[config.mk]
export PLATFORM = ihp-sg13g2
export DESIGN_NAME = fetch_queue_unit
export DESIGN_NICKNAME = d
export VERILOG_FILES = /design/src/rtl/fetch_queue_unit.sv
export SDC_FILE = /design/constraint.sdc
export NUM_CORES = 1
export LEC_CHECK = 0
export BUFFER_PORTS_ARGS = -buffer_cell sg13g2_buf_2
export CAP_MARGIN = 20
export CORE_MARGIN = 30
export CORE_UTILIZATION = 35
export DETAILED_ROUTE_END_ITERATION = 16
export HOLD_SLACK_MARGIN = 0.03
export PLACE_DENSITY_LB_ADDON = 0.12
export SYNTH_ARGS = -nofsm -noshare
export SYNTH_HDL_FRONTEND = slang
export SYNTH_SLANG_ARGS = --single-unit
[constraint.sdc]
create_clock -name clk -period 3.2 [get_ports clk]
set_input_delay 0.16 -clock clk [delete_from_list [all_inputs] [get_ports clk]]
set_output_delay 0.16 -clock clk [all_outputs]
set_load 0.05 [all_outputs]
[src/rtl/fetch_queue_unit.sv]
// Owns the PC, issues credit-limited imem reads and buffers responses in a DEPTH-entry FWFT queue with split fields.
// Response to out_valid takes 1 cycle; requests stall once buffered+in-flight reaches DEPTH, so responses never need backpressure.
module fetch_queue_unit #(
  parameter int unsigned     XLEN     = 32,
  parameter int unsigned     DEPTH    = 4,
  parameter logic [XLEN-1:0] RESET_PC = '0
) (
  input  logic            clk,
  input  logic            rst_n,
  output logic            imem_req_valid,
  input  logic            imem_req_ready,
  output logic [XLEN-1:0] imem_req_addr,
  input  logic            imem_resp_valid,
  input  logic [31:0]     imem_resp_data,
  input  logic            redirect_valid,
  input  logic [XLEN-1:0] redirect_pc,
  output logic            out_valid,
  input  logic            out_ready,
  output logic [XLEN-1:0] out_pc,
  output logic [31:0]     out_instr,
  output logic [4:0]      A1,
  output logic [4:0]      A2,
  output logic [4:0]      A3,
  output logic [6:0]      OP,
  output logic [2:0]      funct3,
  output logic [6:0]      funct7,
  output logic [24:0]     Imm
);
  localparam int unsigned AW = $clog2(DEPTH);
  localparam int unsigned CW = AW + 1;

  logic [XLEN-1:0] fetch_pc;
  logic [XLEN-1:0] resp_pc;
  logic [XLEN-1:0] q_pc    [DEPTH];
  logic [31:0]     q_instr [DEPTH];
  logic [AW-1:0]   wr_ptr;
  logic [AW-1:0]   rd_ptr;
  logic [CW-1:0]   count;
  logic [CW-1:0]   outstanding;
  logic [CW-1:0]   drop_cnt;
  logic [CW:0]     credits_used;
  logic [XLEN-1:0] redir_pc;
  logic            req_fire;
  logic            resp_take;
  logic            push;
  logic            pop;
  logic            unused_redirect_lsb;

  assign redir_pc            = {redirect_pc[XLEN-1:2], 2'b00};
  assign unused_redirect_lsb = ^redirect_pc[1:0];

  // Credit rule: buffered + in-flight words never exceed the queue size.
  assign credits_used   = {1'b0, count} + {1'b0, outstanding};
  assign imem_req_valid = rst_n && !redirect_valid && (credits_used < DEPTH[CW:0]);
  assign imem_req_addr  = fetch_pc;
  assign req_fire       = imem_req_valid && imem_req_ready;

  assign resp_take = imem_resp_valid && (outstanding != '0);
  assign push      = resp_take && (drop_cnt == '0) && !redirect_valid;
  assign out_valid = (count != '0);
  assign pop       = out_valid && out_ready && !redirect_valid;

  always_ff @(posedge clk or negedge rst_n) begin
    if (!rst_n) begin
      fetch_pc    <= RESET_PC;
      resp_pc     <= RESET_PC;
      wr_ptr      <= '0;
      rd_ptr      <= '0;
      count       <= '0;
      outstanding <= '0;
      drop_cnt    <= '0;
    end else if (redirect_valid) begin
      // Everything still owed by memory belongs to the old path and is discarded.
      fetch_pc    <= redir_pc;
      resp_pc     <= redir_pc;
      wr_ptr      <= '0;
      rd_ptr      <= '0;
      count       <= '0;
      outstanding <= outstanding - CW'(resp_take);
      drop_cnt    <= outstanding - CW'(resp_take);
    end else begin
      if (req_fire) fetch_pc <= fetch_pc + XLEN'(4);
      outstanding <= outstanding + CW'(req_fire) - CW'(resp_take);
      if (resp_take && (drop_cnt != '0)) drop_cnt <= drop_cnt - CW'(1);
      if (push) begin
        resp_pc <= resp_pc + XLEN'(4);
        wr_ptr  <= wr_ptr + AW'(1);
      end
      if (pop) rd_ptr <= rd_ptr + AW'(1);
      count <= count + CW'(push) - CW'(pop);
    end
  end

  always_ff @(posedge clk) begin
    if (push) begin
      q_pc[wr_ptr]    <= resp_pc;
      q_instr[wr_ptr] <= imem_resp_data;
    end
  end

  always_comb begin
    out_pc    = '0;
    out_instr = '0;
    if (out_valid) begin
      out_pc    = q_pc[rd_ptr];
      out_instr = q_instr[rd_ptr];
    end
  end

  assign OP     = out_instr[6:0];
  assign A3     = out_instr[11:7];
  assign funct3 = out_instr[14:12];
  assign A1     = out_instr[19:15];
  assign A2     = out_instr[24:20];
  assign funct7 = out_instr[31:25];
  assign Imm    = out_instr[31:7];

  resp_needs_credit: assert property (@(posedge clk) disable iff (!rst_n)
    imem_resp_valid |-> (outstanding != '0));

endmodule
Word-level counts from Yosys, hierarchy flattened
Memories as Yosys holds them, arrays and structs flattened.
Index checks and enable logic that the tools add are counted.
W data, S select, Z words.
{ "word_totals": {"register_bits": 77, "ramBits": 256, "inputBits": 70, "out_inout_bits": 155, "wordCells": 55, "mem_count": 2} }
{ "op_classes": {"n_addsub": 11, "order_cmp": 1, "muxes": 16, "reduce_logical": 18} }
{ "mem_list": {"columns": ["memory", "depth", "word_bits", "read_ports", "rd_ports_with_merged_regs", "wr", "line_no", "source"], "rows": [
  ["q_instr", 4, 32, 1, 0, 1, "35", "logic [31:0] q_instr [DEPTH];"],
  ["q_pc", 4, 32, 1, 0, 1, "34", "logic [XLEN-1:0] q_pc [DEPTH];"]
]} }
{ "op_table": {"columns": ["cell", "n"], "rows": [
  ["$mux W32", 6],
  ["$add A32 B3 Y32 const B", 2],
  ["$mux W3", 4],
  ["$logic_and A1 B1 Y1", 9],
  ["$reduce_bool A3 Y1", 3],
  ["$sub A3 B1 Y3", 3],
  ["$mux W2", 4],
  ["$reduce_bool A2 Y1", 4],
  ["$add A3 B1 Y3", 2],
  ["$add A2 B1 Y2 const B", 2],
  ["$add A3 B3 Y4", 1],
  ["$lt A4 B3 Y1 const B", 1],
  ["$logic_not A3 Y1", 1],
  ["$sub A3 B1 Y3 const B", 1],
  ["$mux W1", 2],
  ["$logic_not A1 Y1", 1]
]} }

Longest topological paths before layout
Gate-level depths: netlist (run 1).
{ "depth": {"ltp_word": 7, "mapped_depth": 11, "depth_no_buf": 5} }

Least setup slack after synthesis (run 1)
OpenSTA, ideal clock, no wires.
{ "synth_timing": {"kind": "register to output", "start": "reg rd_ptr[0]", "end": "out Imm[15]", "arrival_time_ns": 1.486, "t_required_ns": 3.040, "setup_slack_ns": 1.554, "path_stages_with_launch": 6, "path_buffers": 3, "cell_sequence": "dfrbpq_1 buf_1 buf_1 mux4_1 and2_1 buf_1"} }
{ "synth_between": {"elab_chain_cells": 2} }
{ "synth_rtl": {"columns": ["item", "line_no", "source"], "rows": [
  ["start, declared", "37", "logic [AW-1:0] rd_ptr;"],
  ["start signal, assigned", "89", "if (pop) rd_ptr <= rd_ptr + AW'(1);"],
  ["$mem_v2 Z4 W32", null, null],
  ["$mux W32", "104", "if (out_valid) begin"],
  ["end, declared", "27", "output logic [24:0] Imm"]
]} }
No other way between the ends.

Final worst setup path (run 1)
{ "layout_timing": {"start": "reg outstanding[2]", "end": "mem q_pc[2][15]"} }
{ "layout_between": {"elab_chain_cells": 6} }
{ "layout_rtl": {"columns": ["item", "line_no", "source"], "rows": [
  ["start, declared", "39", "logic [CW-1:0] outstanding;"],
  ["start signal, assigned", "79", "outstanding <= outstanding - CW'(resp_take);"],
  ["start signal, assigned", "83", "outstanding <= outstanding + CW'(req_fire) - CW'(resp_take);"],
  ["$reduce_bool A3 Y1", "58", "assign resp_take = imem_resp_valid && (outstanding != '0);"],
  ["$logic_and A1 B1 Y1", "58", null],
  ["$logic_and A1 B1 Y1 (2 in series)", "59", "assign push = resp_take && (drop_cnt == '0) && !redirect_valid;"],
  ["$mux W1", "95", "if (push) begin"],
  ["$mux W1 (not written as such)", "96", "q_pc[wr_ptr] <= resp_pc;"],
  ["end, declared", "34", null]
]} }
No other way between the ends.

==> results of run 1 <==
-- path summary, 6_finish.rpt --
check	start	end	slack, ns	depth (start not counted)
worst max-delay path	outstanding[2]	q_pc[2][15]	1.11	5
worst min-delay path	redirect_pc[4]	resp_pc[4]	0.07	3
worst max register to register	outstanding[2]	q_pc[2][15]	1.11	5
worst min register to register	q_pc[1][18]	q_pc[1][18]	0.29	2
max in group asynchronous	rst_n	resp_pc[19]	2.19	5
min in group asynchronous	rst_n	resp_pc[11]	0.30	2
-- Yosys cell counts, types with 6 or more instances --
| cell | number | area share |
|---|---|---|
| nand2_1 | 68 | 0.017 |
| dfrbpq_1 | 321 | 0.55 |
| buf_1 | 136 | 0.035 |
| buf_4 | 7 | 0.0036 |
| and4_1 | 9 | 0.0046 |
| nor4_1 | 21 | 0.0080 |
| nand4_1 | 21 | 0.0080 |
| nor3_1 | 20 | 0.0063 |
| a21oi_1 | 17 | 0.0054 |
| a22oi_1 | 10 | 0.0038 |
| inv_1 | 26 | 0.0050 |
| nand3_1 | 23 | 0.0073 |
| o21ai_1 | 57 | 0.018 |
| xnor2_1 | 29 | 0.015 |
| mux4_1 | 62 | 0.083 |
| and2_1 | 64 | 0.020 |
| nor2b_1 | 6 | 0.0019 |
| mux2_1 | 260 | 0.17 |
| buf_2 | 36 | 0.011 |
| xor2_1 | 17 | 0.0086 |
| nor2_1 | 18 | 0.0046 |
| and3_1 | 7 | 0.0031 |
-- worst min-delay path: stages --
cell and delay (ns):
buf_2 0.07, nand2_1 0.04, o21ai_1 0.04
-- logic make-up after synthesis --
group                     Yosys count
and+or+nand+nor                   277
DFF                               321
xor gates and xnor gates           46
muxes                             322
AOI/OAI and AO/OA                  91
other                               2
buffers and inverters             208
-- power by group --
| group | internal (mW) | switching [mW] |
|---|---|---|
| clock | 2.63 | 1.28 |
| combinational | 1.48 | 1.67 |
| sequential | 6.84 | 0.404 |
-- stage by stage --
stage,area (µm²),setup slack (ns),hold WS (ns),std cells
final,34500,1.11,0.0748,1736
after global routing,34500,0.878,0.0431,1736
after CTS,34500,1.05,0.0308,1736
after detailed placement,31800,1.05,0.279,1672
after global placement,31800,1.07,0.271,1672
after floorplan,30400,1.55,0.257,1517
-- final cells by class --
class | instances | area share
Clock buffer | 58 | 0.0762
Clock inverter | 1 | 0.000158
Inverter | 26 | 0.00410
Multi-Input combinational cell | 736 | 0.325
Sequential cell | 321 | 0.455
Tie cell | 252 | 0.0530
Timing Repair Buffer | 342 | 0.0865
-- routing by layer --
metal / vias up / global-route usage / share of wire
Metal5: - / 0 / 0
Metal4: 0 / 0 / 0.0037
Metal3: 51 / 0.110 / 0.49
Metal2: 4524 / 0.142 / 0.51
Metal1: 5426 / - / -
-- registers in the layout, summed over array words and instances (netlist names) --
| register | flops |
|---|---|
| rd_ptr | 2 |
| count | 3 |
| q_pc | 120 |
| imem_req_addr | 30 |
| q_instr | 128 |
| drop_cnt | 3 |
| resp_pc | 30 |
| wr_ptr | 2 |
| outstanding | 3 |
==> flow_metrics.py, run 1 <==
metrics = {
    "global_routing": {
        "gr-usage-all-layers": 0.0624,
        "first_global_vias": 11281,
        "grt_overflow_total": 0,
        "antenna_found_initial": 0,
        "grt_max_degree": 9,
        "grt_pass1_wl_um": 86600,
    },
    "sta": {
        "period_needed_ns": 2.09,
        "tns_ns": 0,
        "drv_fanout": 0,
        "fmax_mhz": 479,
        "fin_skew_ns": 0.00677,
        "slew_headroom": 0.761,
        "finalCritPeriodShare": 0.653,
        "setup_viol": 0,
        "final-hold-violation-count": 0,
        "rsz0062_at_grt": "no",
        "slew_violations": 0,
        "tightest_slew_ns": 0.599,
    },
    "die": {
        "initial_core_util": 0.354,
        "core_area_um2": 80800,
        "design.die.area_um2": 120000,
        "design.portCount": 225,
        "fp-row-count": 75,
        "nWellTaps": 0,
        "fp.dieW_um": 346,
        "chipHeight_um": 346,
    },
    "clock_network": {
        "ctsRootBufferMaster": "buf_16",
        "htree_levels": 3,
        "cts.hold.buffers_added": 5,
        "cts_tree": "done",
        "clk_pin_slew_worst_paths_ns": 0.03,
        "clk_latency_ns": 0.28,
        "cts_setup_buffers": 0,
        "cts_inserted_buffers": 50,
        "cts_max_path_buffers": 3,
        "cts_repair_resize_count": 0,
        "cts_num_sinks": 321,
    },
    "route": {
        "route.detailed.drc": 0,
        "antenna_left": 0,
        "metal3WireLength_um": 28100,
        "wl_metal2_um": 29500,
        "wl_metal4_um": 216,
        "drt_wl_total_um": 57800,
        "firstDrtPassIters": 4,
        "first_iter_violations": 411,
        "vias": 10001,
        "avgRoutedWirePerCell_um": 33.3,
        "vias_per_cell": 5.76,
    },
    "synth": {
        "synth_ff_type": "dfrbpq_1",
        "synth_area_um2": 28600,
        "syn_inst": 1267,
        "synth_compound_area_frac": 0.0306,
        "synthXorXnorAreaFrac": 0.0234,
        "synth-simple-area-share": 0.0905,
        "synthMuxAreaShare": 0.248,
        "avgSynthCellArea_um2": 22.6,
        "yosysSeqAreaShare": 0.550,
        "synth_comb_area_leader": "multiplexers",
        "ys_warn_count": 1,
        "ys_types": 37,
        "synth-seq-cells": 321,
    },
    "layout": {
        "final_util": 0.427,
        "drive_gt1_frac": 0.171,
        "final_nets": 1799,
        "layout_common_cells": "dfrbpq_1, mux2_1, tiehi, buf_2, buf_1",
        "layout_commonest_cell": "dfrbpq_1",
        "multi_input_area_um2": 11200,
        "nFillCells": 4716,
        "num_antenna_cells": 0,
        "area_growth_pct": 20.8,
        "seq_area_um2": 15700,
    },
    "power_and_ir_drop": {
        "ir_worst_vdd_v": 0.00528,
        "p_leak_nw": 3120,
        "power_density_nw_per_um2": 415,
        "finalPower_mw": 14.3,
    },
    "place": {
        "numPortBuffers": 218,
        "place_hpwl_um": 44800,
        "gp_congestion": 0.534,
    },
    "setup_path": {
        "cp_max_fo": 8,
        "critPathMaxStageDelay_ns": 0.57,
        "crit_type": "flip-flop to flip-flop",
        "critPathCaptureType": "flip-flop",
        "critPathBufInv": 1,
        "start_kind": "flip-flop",
        "path_delay_family": "simple AND/OR/NAND/NOR gates",
        "crit_required_ns": 3.36,
        "arrival_ns": 2.25,
        "cpMaxStageDelayCell": "nor4_1",
        "path_cells": "or3_1 > nand3_1 > nor4_1 > buf_1 > mux2_1",
    },
    "status": {
        "status": "finished clean",
    },
    "flow_run": {
        "drv_cap": 0,
    },
    "hold_path": {
        "hp-class": "input port to flip-flop",
    },
}
No activity file was read; power rests on OpenSTA's default activity.
==> inputs of run 2 (changes only) <==
- clock period: 3.2 -> 2.03 ns (I/O delays scaled with it)
==> run 2 against run 1 <==
  * Worst setup slack worse by 0.91 ns
  * First-iteration DRC count down 24%
  * Utilization up 1.4 points
  * Hold slack better by 0.040 ns
  * Clock power up 58%
  * Critical endpoint is now q_pc[2][2]
==> flow_metrics.py, run 2 (same netlist as run 1, synthesis figures left out) <==
metrics = {
    "power_and_ir_drop": {
        "p_leak_nw": 3070,
        "ir_worst_vdd_v": 0.0128,
        "power_density_nw_per_um2": 636,
        "finalPower_mw": 22.7,
    },
    "sta": {
        "period_needed_ns": 1.83,
        "finalCritPeriodShare": 0.901,
        "tns_ns": 0,
        "slew_violations": 0,
        "final-hold-violation-count": 0,
        "drv_fanout": 0,
        "fin_skew_ns": 0.00445,
        "setup_viol": 0,
        "tightest_slew_ns": 0.521,
        "rsz0062_at_grt": "no",
        "fmax_mhz": 547,
        "slew_headroom": 0.792,
    },
    "setup_path": {
        "reg2reg_from": "outstanding[1]",
        "crit_required_ns": 2.18,
        "reg2reg_depth": 6,
        "crit_type": "flip-flop to flip-flop",
        "r2r-end": "q_pc[2][2]",
        "arrival_ns": 1.98,
        "cp_max_fo": 8,
        "crit_start": "outstanding[1]",
        "start_kind": "flip-flop",
        "critPathCaptureType": "flip-flop",
        "rrSetupSlack_ns": 0.20,
        "endpoint": "q_pc[2][2]",
    },
    "layout": {
        "num_antenna_cells": 0,
        "regMostFlops": "q_instr",
        "final_nets": 1874,
        "seq_area_um2": 15700,
        "stdcell_area_um2": 35700,
        "drive_gt1_frac": 0.174,
        "area_growth_pct": 24.8,
        "layout_commonest_cell": "dfrbpq_1",
        "largest_register_ffs": 128,
        "nFillCells": 4641,
        "final_util": 0.441,
        "top_regs": "q_instr (128), q_pc (120)",
        "layout_common_cells": "dfrbpq_1, mux2_1, tiehi, buf_2, buf_1",
        "multi_input_area_um2": 11200,
    },
    "clock_network": {
        "clk_pin_slew_worst_paths_ns": 0.03,
        "cts_tree": "done",
        "clk_latency_ns": 0.28,
        "cts_setup_buffers": 0,
        "cts_max_path_buffers": 3,
        "htree_levels": 3,
        "ctsRootBufferMaster": "buf_16",
        "cts_inserted_buffers": 50,
        "cts_num_sinks": 321,
    },
    "die": {
        "core_area_um2": 80800,
        "design.die.area_um2": 120000,
        "fp-row-count": 75,
        "chipHeight_um": 346,
        "nWellTaps": 0,
        "initial_core_util": 0.354,
        "fp.dieW_um": 346,
        "design.portCount": 225,
    },
    "global_routing": {
        "gr-usage-all-layers": 0.0632,
        "first_global_vias": 11557,
        "grt_overflow_total": 0,
        "antenna_found_initial": 0,
        "grt_max_degree": 9,
        "grt_pass1_wl_um": 87700,
    },
    "route": {
        "route.detailed.drc": 0,
        "avgRoutedWirePerCell_um": 32.7,
        "drt_wl_total_um": 59200,
        "vias_per_cell": 5.71,
        "metal3WireLength_um": 28500,
        "antenna_left": 0,
        "firstDrtPassIters": 4,
        "wl_metal2_um": 30400,
        "vias": 10345,
        "first_iter_violations": 314,
        "wl_metal4_um": 317,
    },
    "place": {
        "place_area_um2": 32000,
        "numPortBuffers": 218,
        "gp_congestion": 0.531,
        "place_hpwl_um": 45400,
    },
    "hold_path": {
        "hp-class": "input port to flip-flop",
    },
    "status": {
        "status": "finished clean",
    },
    "flow_run": {
        "drv_cap": 0,
    },
}
run 2: changes by cell type in the layout (fill, tap and decap cells not counted), sizes merged:
| cell | previous run | this run |
|---|---|---|
| dlygate4sd3 | 5 | 63 |
| buf | 395 | 412 |
run 2: what timing repair did:
action,CTS,global route
hold buffers,63,0
endpoints found under the hold margin,180,0
resized for setup,0,0
run 2: worst min-delay path by stage:
stage | from | end | slack (ns) | cells past startpoint
3_3_place_gp | q_pc[3][16] | q_pc[3][16] | 0.27 | 2
3_5_place_dp | q_pc[1][14] | q_pc[1][14] | 0.28 | 2
2_1_floorplan | rst_n | count[0] | 0.20 | 0
5_1_grt | redirect_valid | resp_pc[19] | 0.07 | 3
4_1_cts | redirect_valid | resp_pc[19] | 0.06 | 3
6_report | redirect_valid | resp_pc[19] | 0.11 | 3
run 2: per-layer routing:
metal / track usage / vias up / part of all wire
Metal5: 0 / - / 0
Metal4: 0.0000699 / 0 / 0.0054
Metal3: 0.111 / 56 / 0.48
Metal2: 0.144 / 4700 / 0.51
Metal1: - / 5589 / -
run 2: area by class of cell:
class,instances,share of cell area
timing repair buffer,417,0.115
clock buffer,58,0.0738
inverter,26,0.00397
tie,252,0.0513
sequential,321,0.441
clock inverter,1,0.000153
multi-input combinational,736,0.314
run 2: power by group:
part,internal (mW),switching (mW)
Combinational,2.42,2.65
Clock,4.15,2.01
Sequential,10.8,0.641
run 2: critical path, cell delays in order, from the launching register on:
cell      delay (ns)
dfrbpq_1        0.26
or3_1           0.20
nand3_1         0.25
nor4_1          0.27
buf_1           0.30
buf_2           0.23
mux2_1          0.19
run 2: per-stage QoR:
| stage | hold slack [ns] | cells | worst slack, ns |
|---|---|---|---|
| final | 0.114 | 1811 | 0.200 |
| after global routing | 0.0731 | 1811 | 0.0346 |
| after CTS | 0.0562 | 1811 | 0.171 |
| after global placement | 0.274 | 1689 | 0.236 |
| after detailed placement | 0.279 | 1689 | 0.176 |
| after floorplan | 0.199 | 1517 | 0.416 |
==> inputs of run 3 (changes only) <==
- SETUP_SLACK_MARGIN: unset -> 0.5
==> run 3 against run 2 <==
  * Global-route usage rose by 0.070 points
  * Critical endpoint is now imem_req_addr[30]
  * Highest routed layer unchanged
  * Register-to-register slack better by 0.38 ns
  * Via count grew 0.64%
  * Combinational power rose by 5.9%
  * Critical path type unchanged
  * Total power grew 1.4%
  * Clock power hardly changed
  * Count of clock-buffer cells in the layout unchanged
  * Final cell count increased by 1.5%
  * Sequential power is essentially flat
==> flow_metrics.py, run 3 (same netlist as run 1, synthesis figures left out) <==
metrics = {
    "route": {
        "metal3WireLength_um": 29100,
        "wl_metal4_um": 313,
        "antenna_left": 0,
        "top_layer": "Metal4",
        "route.detailed.drc": 0,
        "first_iter_violations": 370,
        "avgRoutedWirePerCell_um": 32.4,
        "vias_per_cell": 5.66,
        "firstDrtPassIters": 4,
        "wl_metal2_um": 30100,
        "drt_wl_total_um": 59500,
        "vias": 10411,
    },
    "sta": {
        "fin_skew_ns": 0.00645,
        "fin_ws_ns": 0.579,
        "fmax_mhz": 689,
        "setup_viol": 0,
        "tns_ns": 0,
        "final-hold-violation-count": 0,
        "slew_headroom": 0.826,
        "tightest_slew_ns": 0.435,
        "drv_fanout": 0,
        "timing.hold.ws_ns": 0.0948,
        "rsz0062_at_grt": "yes",
        "slew_violations": 0,
        "period_needed_ns": 1.45,
        "finalCritPeriodShare": 0.715,
    },
    "clock_network": {
        "clk_pin_slew_worst_paths_ns": 0.03,
        "cts_tree": "done",
        "htree_levels": 3,
        "ctsRootBufferMaster": "buf_16",
        "clk_latency_ns": 0.28,
        "cts_max_path_buffers": 3,
        "cts_inserted_buffers": 50,
        "cts_num_sinks": 321,
    },
    "layout": {
        "num_antenna_cells": 0,
        "area_growth_pct": 27.6,
        "final_util": 0.451,
        "largest_register_ffs": 128,
        "layout_common_cells": "dfrbpq_1, mux2_1, tiehi, buf_2, buf_1",
        "top_regs": "q_instr (128), q_pc (120)",
        "final_nets": 1902,
        "fin_cells": 1839,
        "drive_gt1_frac": 0.204,
        "regMostFlops": "q_instr",
        "layout_commonest_cell": "dfrbpq_1",
    },
    "die": {
        "nWellTaps": 0,
        "design.portCount": 225,
        "fp-row-count": 75,
        "initial_core_util": 0.354,
        "core_area_um2": 80800,
        "design.die.area_um2": 120000,
        "fp.dieW_um": 346,
        "chipHeight_um": 346,
    },
    "place": {
        "gp_congestion": 0.532,
        "place_hpwl_um": 45700,
        "place_inst": 1687,
        "dp_slack_ns": 0.296,
        "numPortBuffers": 218,
    },
    "setup_path": {
        "path_cells": "and4_1 > and4_1 > nand4_1 > buf_4 > nor4_1 > mux2_1",
        "crit_top_cell": "and4_1",
        "cp_max_fo": 6,
        "rrSetupSlack_ns": 0.58,
        "path_delay_family": "simple AND/OR/NAND/NOR gates",
        "arrival_ns": 1.61,
        "crit_type": "flip-flop to flip-flop",
        "critPathMaxStageDelay_ns": 0.26,
        "start_kind": "flip-flop",
        "cpMaxStageDelayCell": "and4_1",
        "critPathCaptureType": "flip-flop",
        "critPathBufInv": 1,
        "crit_required_ns": 2.19,
    },
    "flow_run": {
        "drv_cap": 0,
    },
    "global_routing": {
        "grt_max_degree": 9,
        "grt_pass1_wl_um": 88200,
        "grt_overflow_total": 0,
        "antenna_found_initial": 0,
        "first_global_vias": 11518,
        "gr-usage-all-layers": 0.0639,
    },
    "power_and_ir_drop": {
        "p_leak_nw": 3040,
        "ir_worst_vdd_v": 0.00564,
        "power_density_nw_per_um2": 630,
    },
    "status": {
        "status": "finished clean",
    },
    "hold_path": {
        "hp-class": "input port to flip-flop",
    },
}
==> run 3: changes by cell type in the layout (fill, tap and decap cells not counted), moves of 3 or more <==
| cell | before | now |
|---|---|---|
| buf_1 | 102 | 90 |
| nor4_2 | 1 | 8 |
| dfrbpq_2 | 0 | 11 |
| buf_8 | 2 | 19 |
| dfrbpq_1 | 321 | 310 |
| buf_4 | 6 | 31 |
| nor4_1 | 21 | 14 |
| buf_2 | 244 | 241 |
==> run 3: metrics by stage <==
step,cell area [µm²],total power [mW]
CTS,36000,23.1
floorplan,30400,15.2
global route,36500,23.9
finish,36500,23.0
detailed placement,32100,16.7
global placement,32100,16.6
==> run 3: metal layers <==
metal   GRT usage  vias to the layer above
Metal4          0                        0
Metal1          -                     5637
Metal5          0                        -
Metal3      0.114                       51
Metal2      0.144                     4723
==> run 3: report_power, final <==
group / switching [mW] / internal, mW
Clock: 2.01 / 4.15
Sequential: 0.647 / 10.8
Combinational: 2.73 / 2.64
==> run 3: worst reg2reg max path: stages, from the launching register on <==
cell and delay, ns:
dfrbpq_2 0.21, and4_1 0.23, and4_1 0.26, nand4_1 0.16, buf_4 0.13, nor4_1 0.16, mux2_1 0.19
==> run 3: what timing repair did <==
action / 4_1_cts / 5_1_grt
endpoints found under the setup margin: 325 / 282
hold buffers: 63 / 0
setup buffers: 13 / 17
pin swaps: 6 / 11
resized for setup: 23 / 65
hold endpoints to repair: 181 / 0
==> run 3: path summary, 6_finish.rpt <==
kind	startpoint	to	cells after the start
setup / recovery	imem_req_addr[4]	imem_req_addr[30]	6
setup reg to reg	imem_req_addr[4]	imem_req_addr[30]	6
hold / removal	redirect_pc[9]	imem_req_addr[9]	3
min in group asynchronous	rst_n	imem_req_addr[5]	2
hold reg to reg	q_pc[1][8]	q_pc[1][8]	2
max in group asynchronous	rst_n	resp_pc[15]	6
==> run 3: cell type report <==
type,instances,area (µm²)
multi-input cells,736,11300
repair buffers,445,4810
tie cells,252,1830
clock inverters,1,5.44
inverters,26,142
fillers,4637,44400
clock buffers,58,2630
flip-flops and latches,321,15700
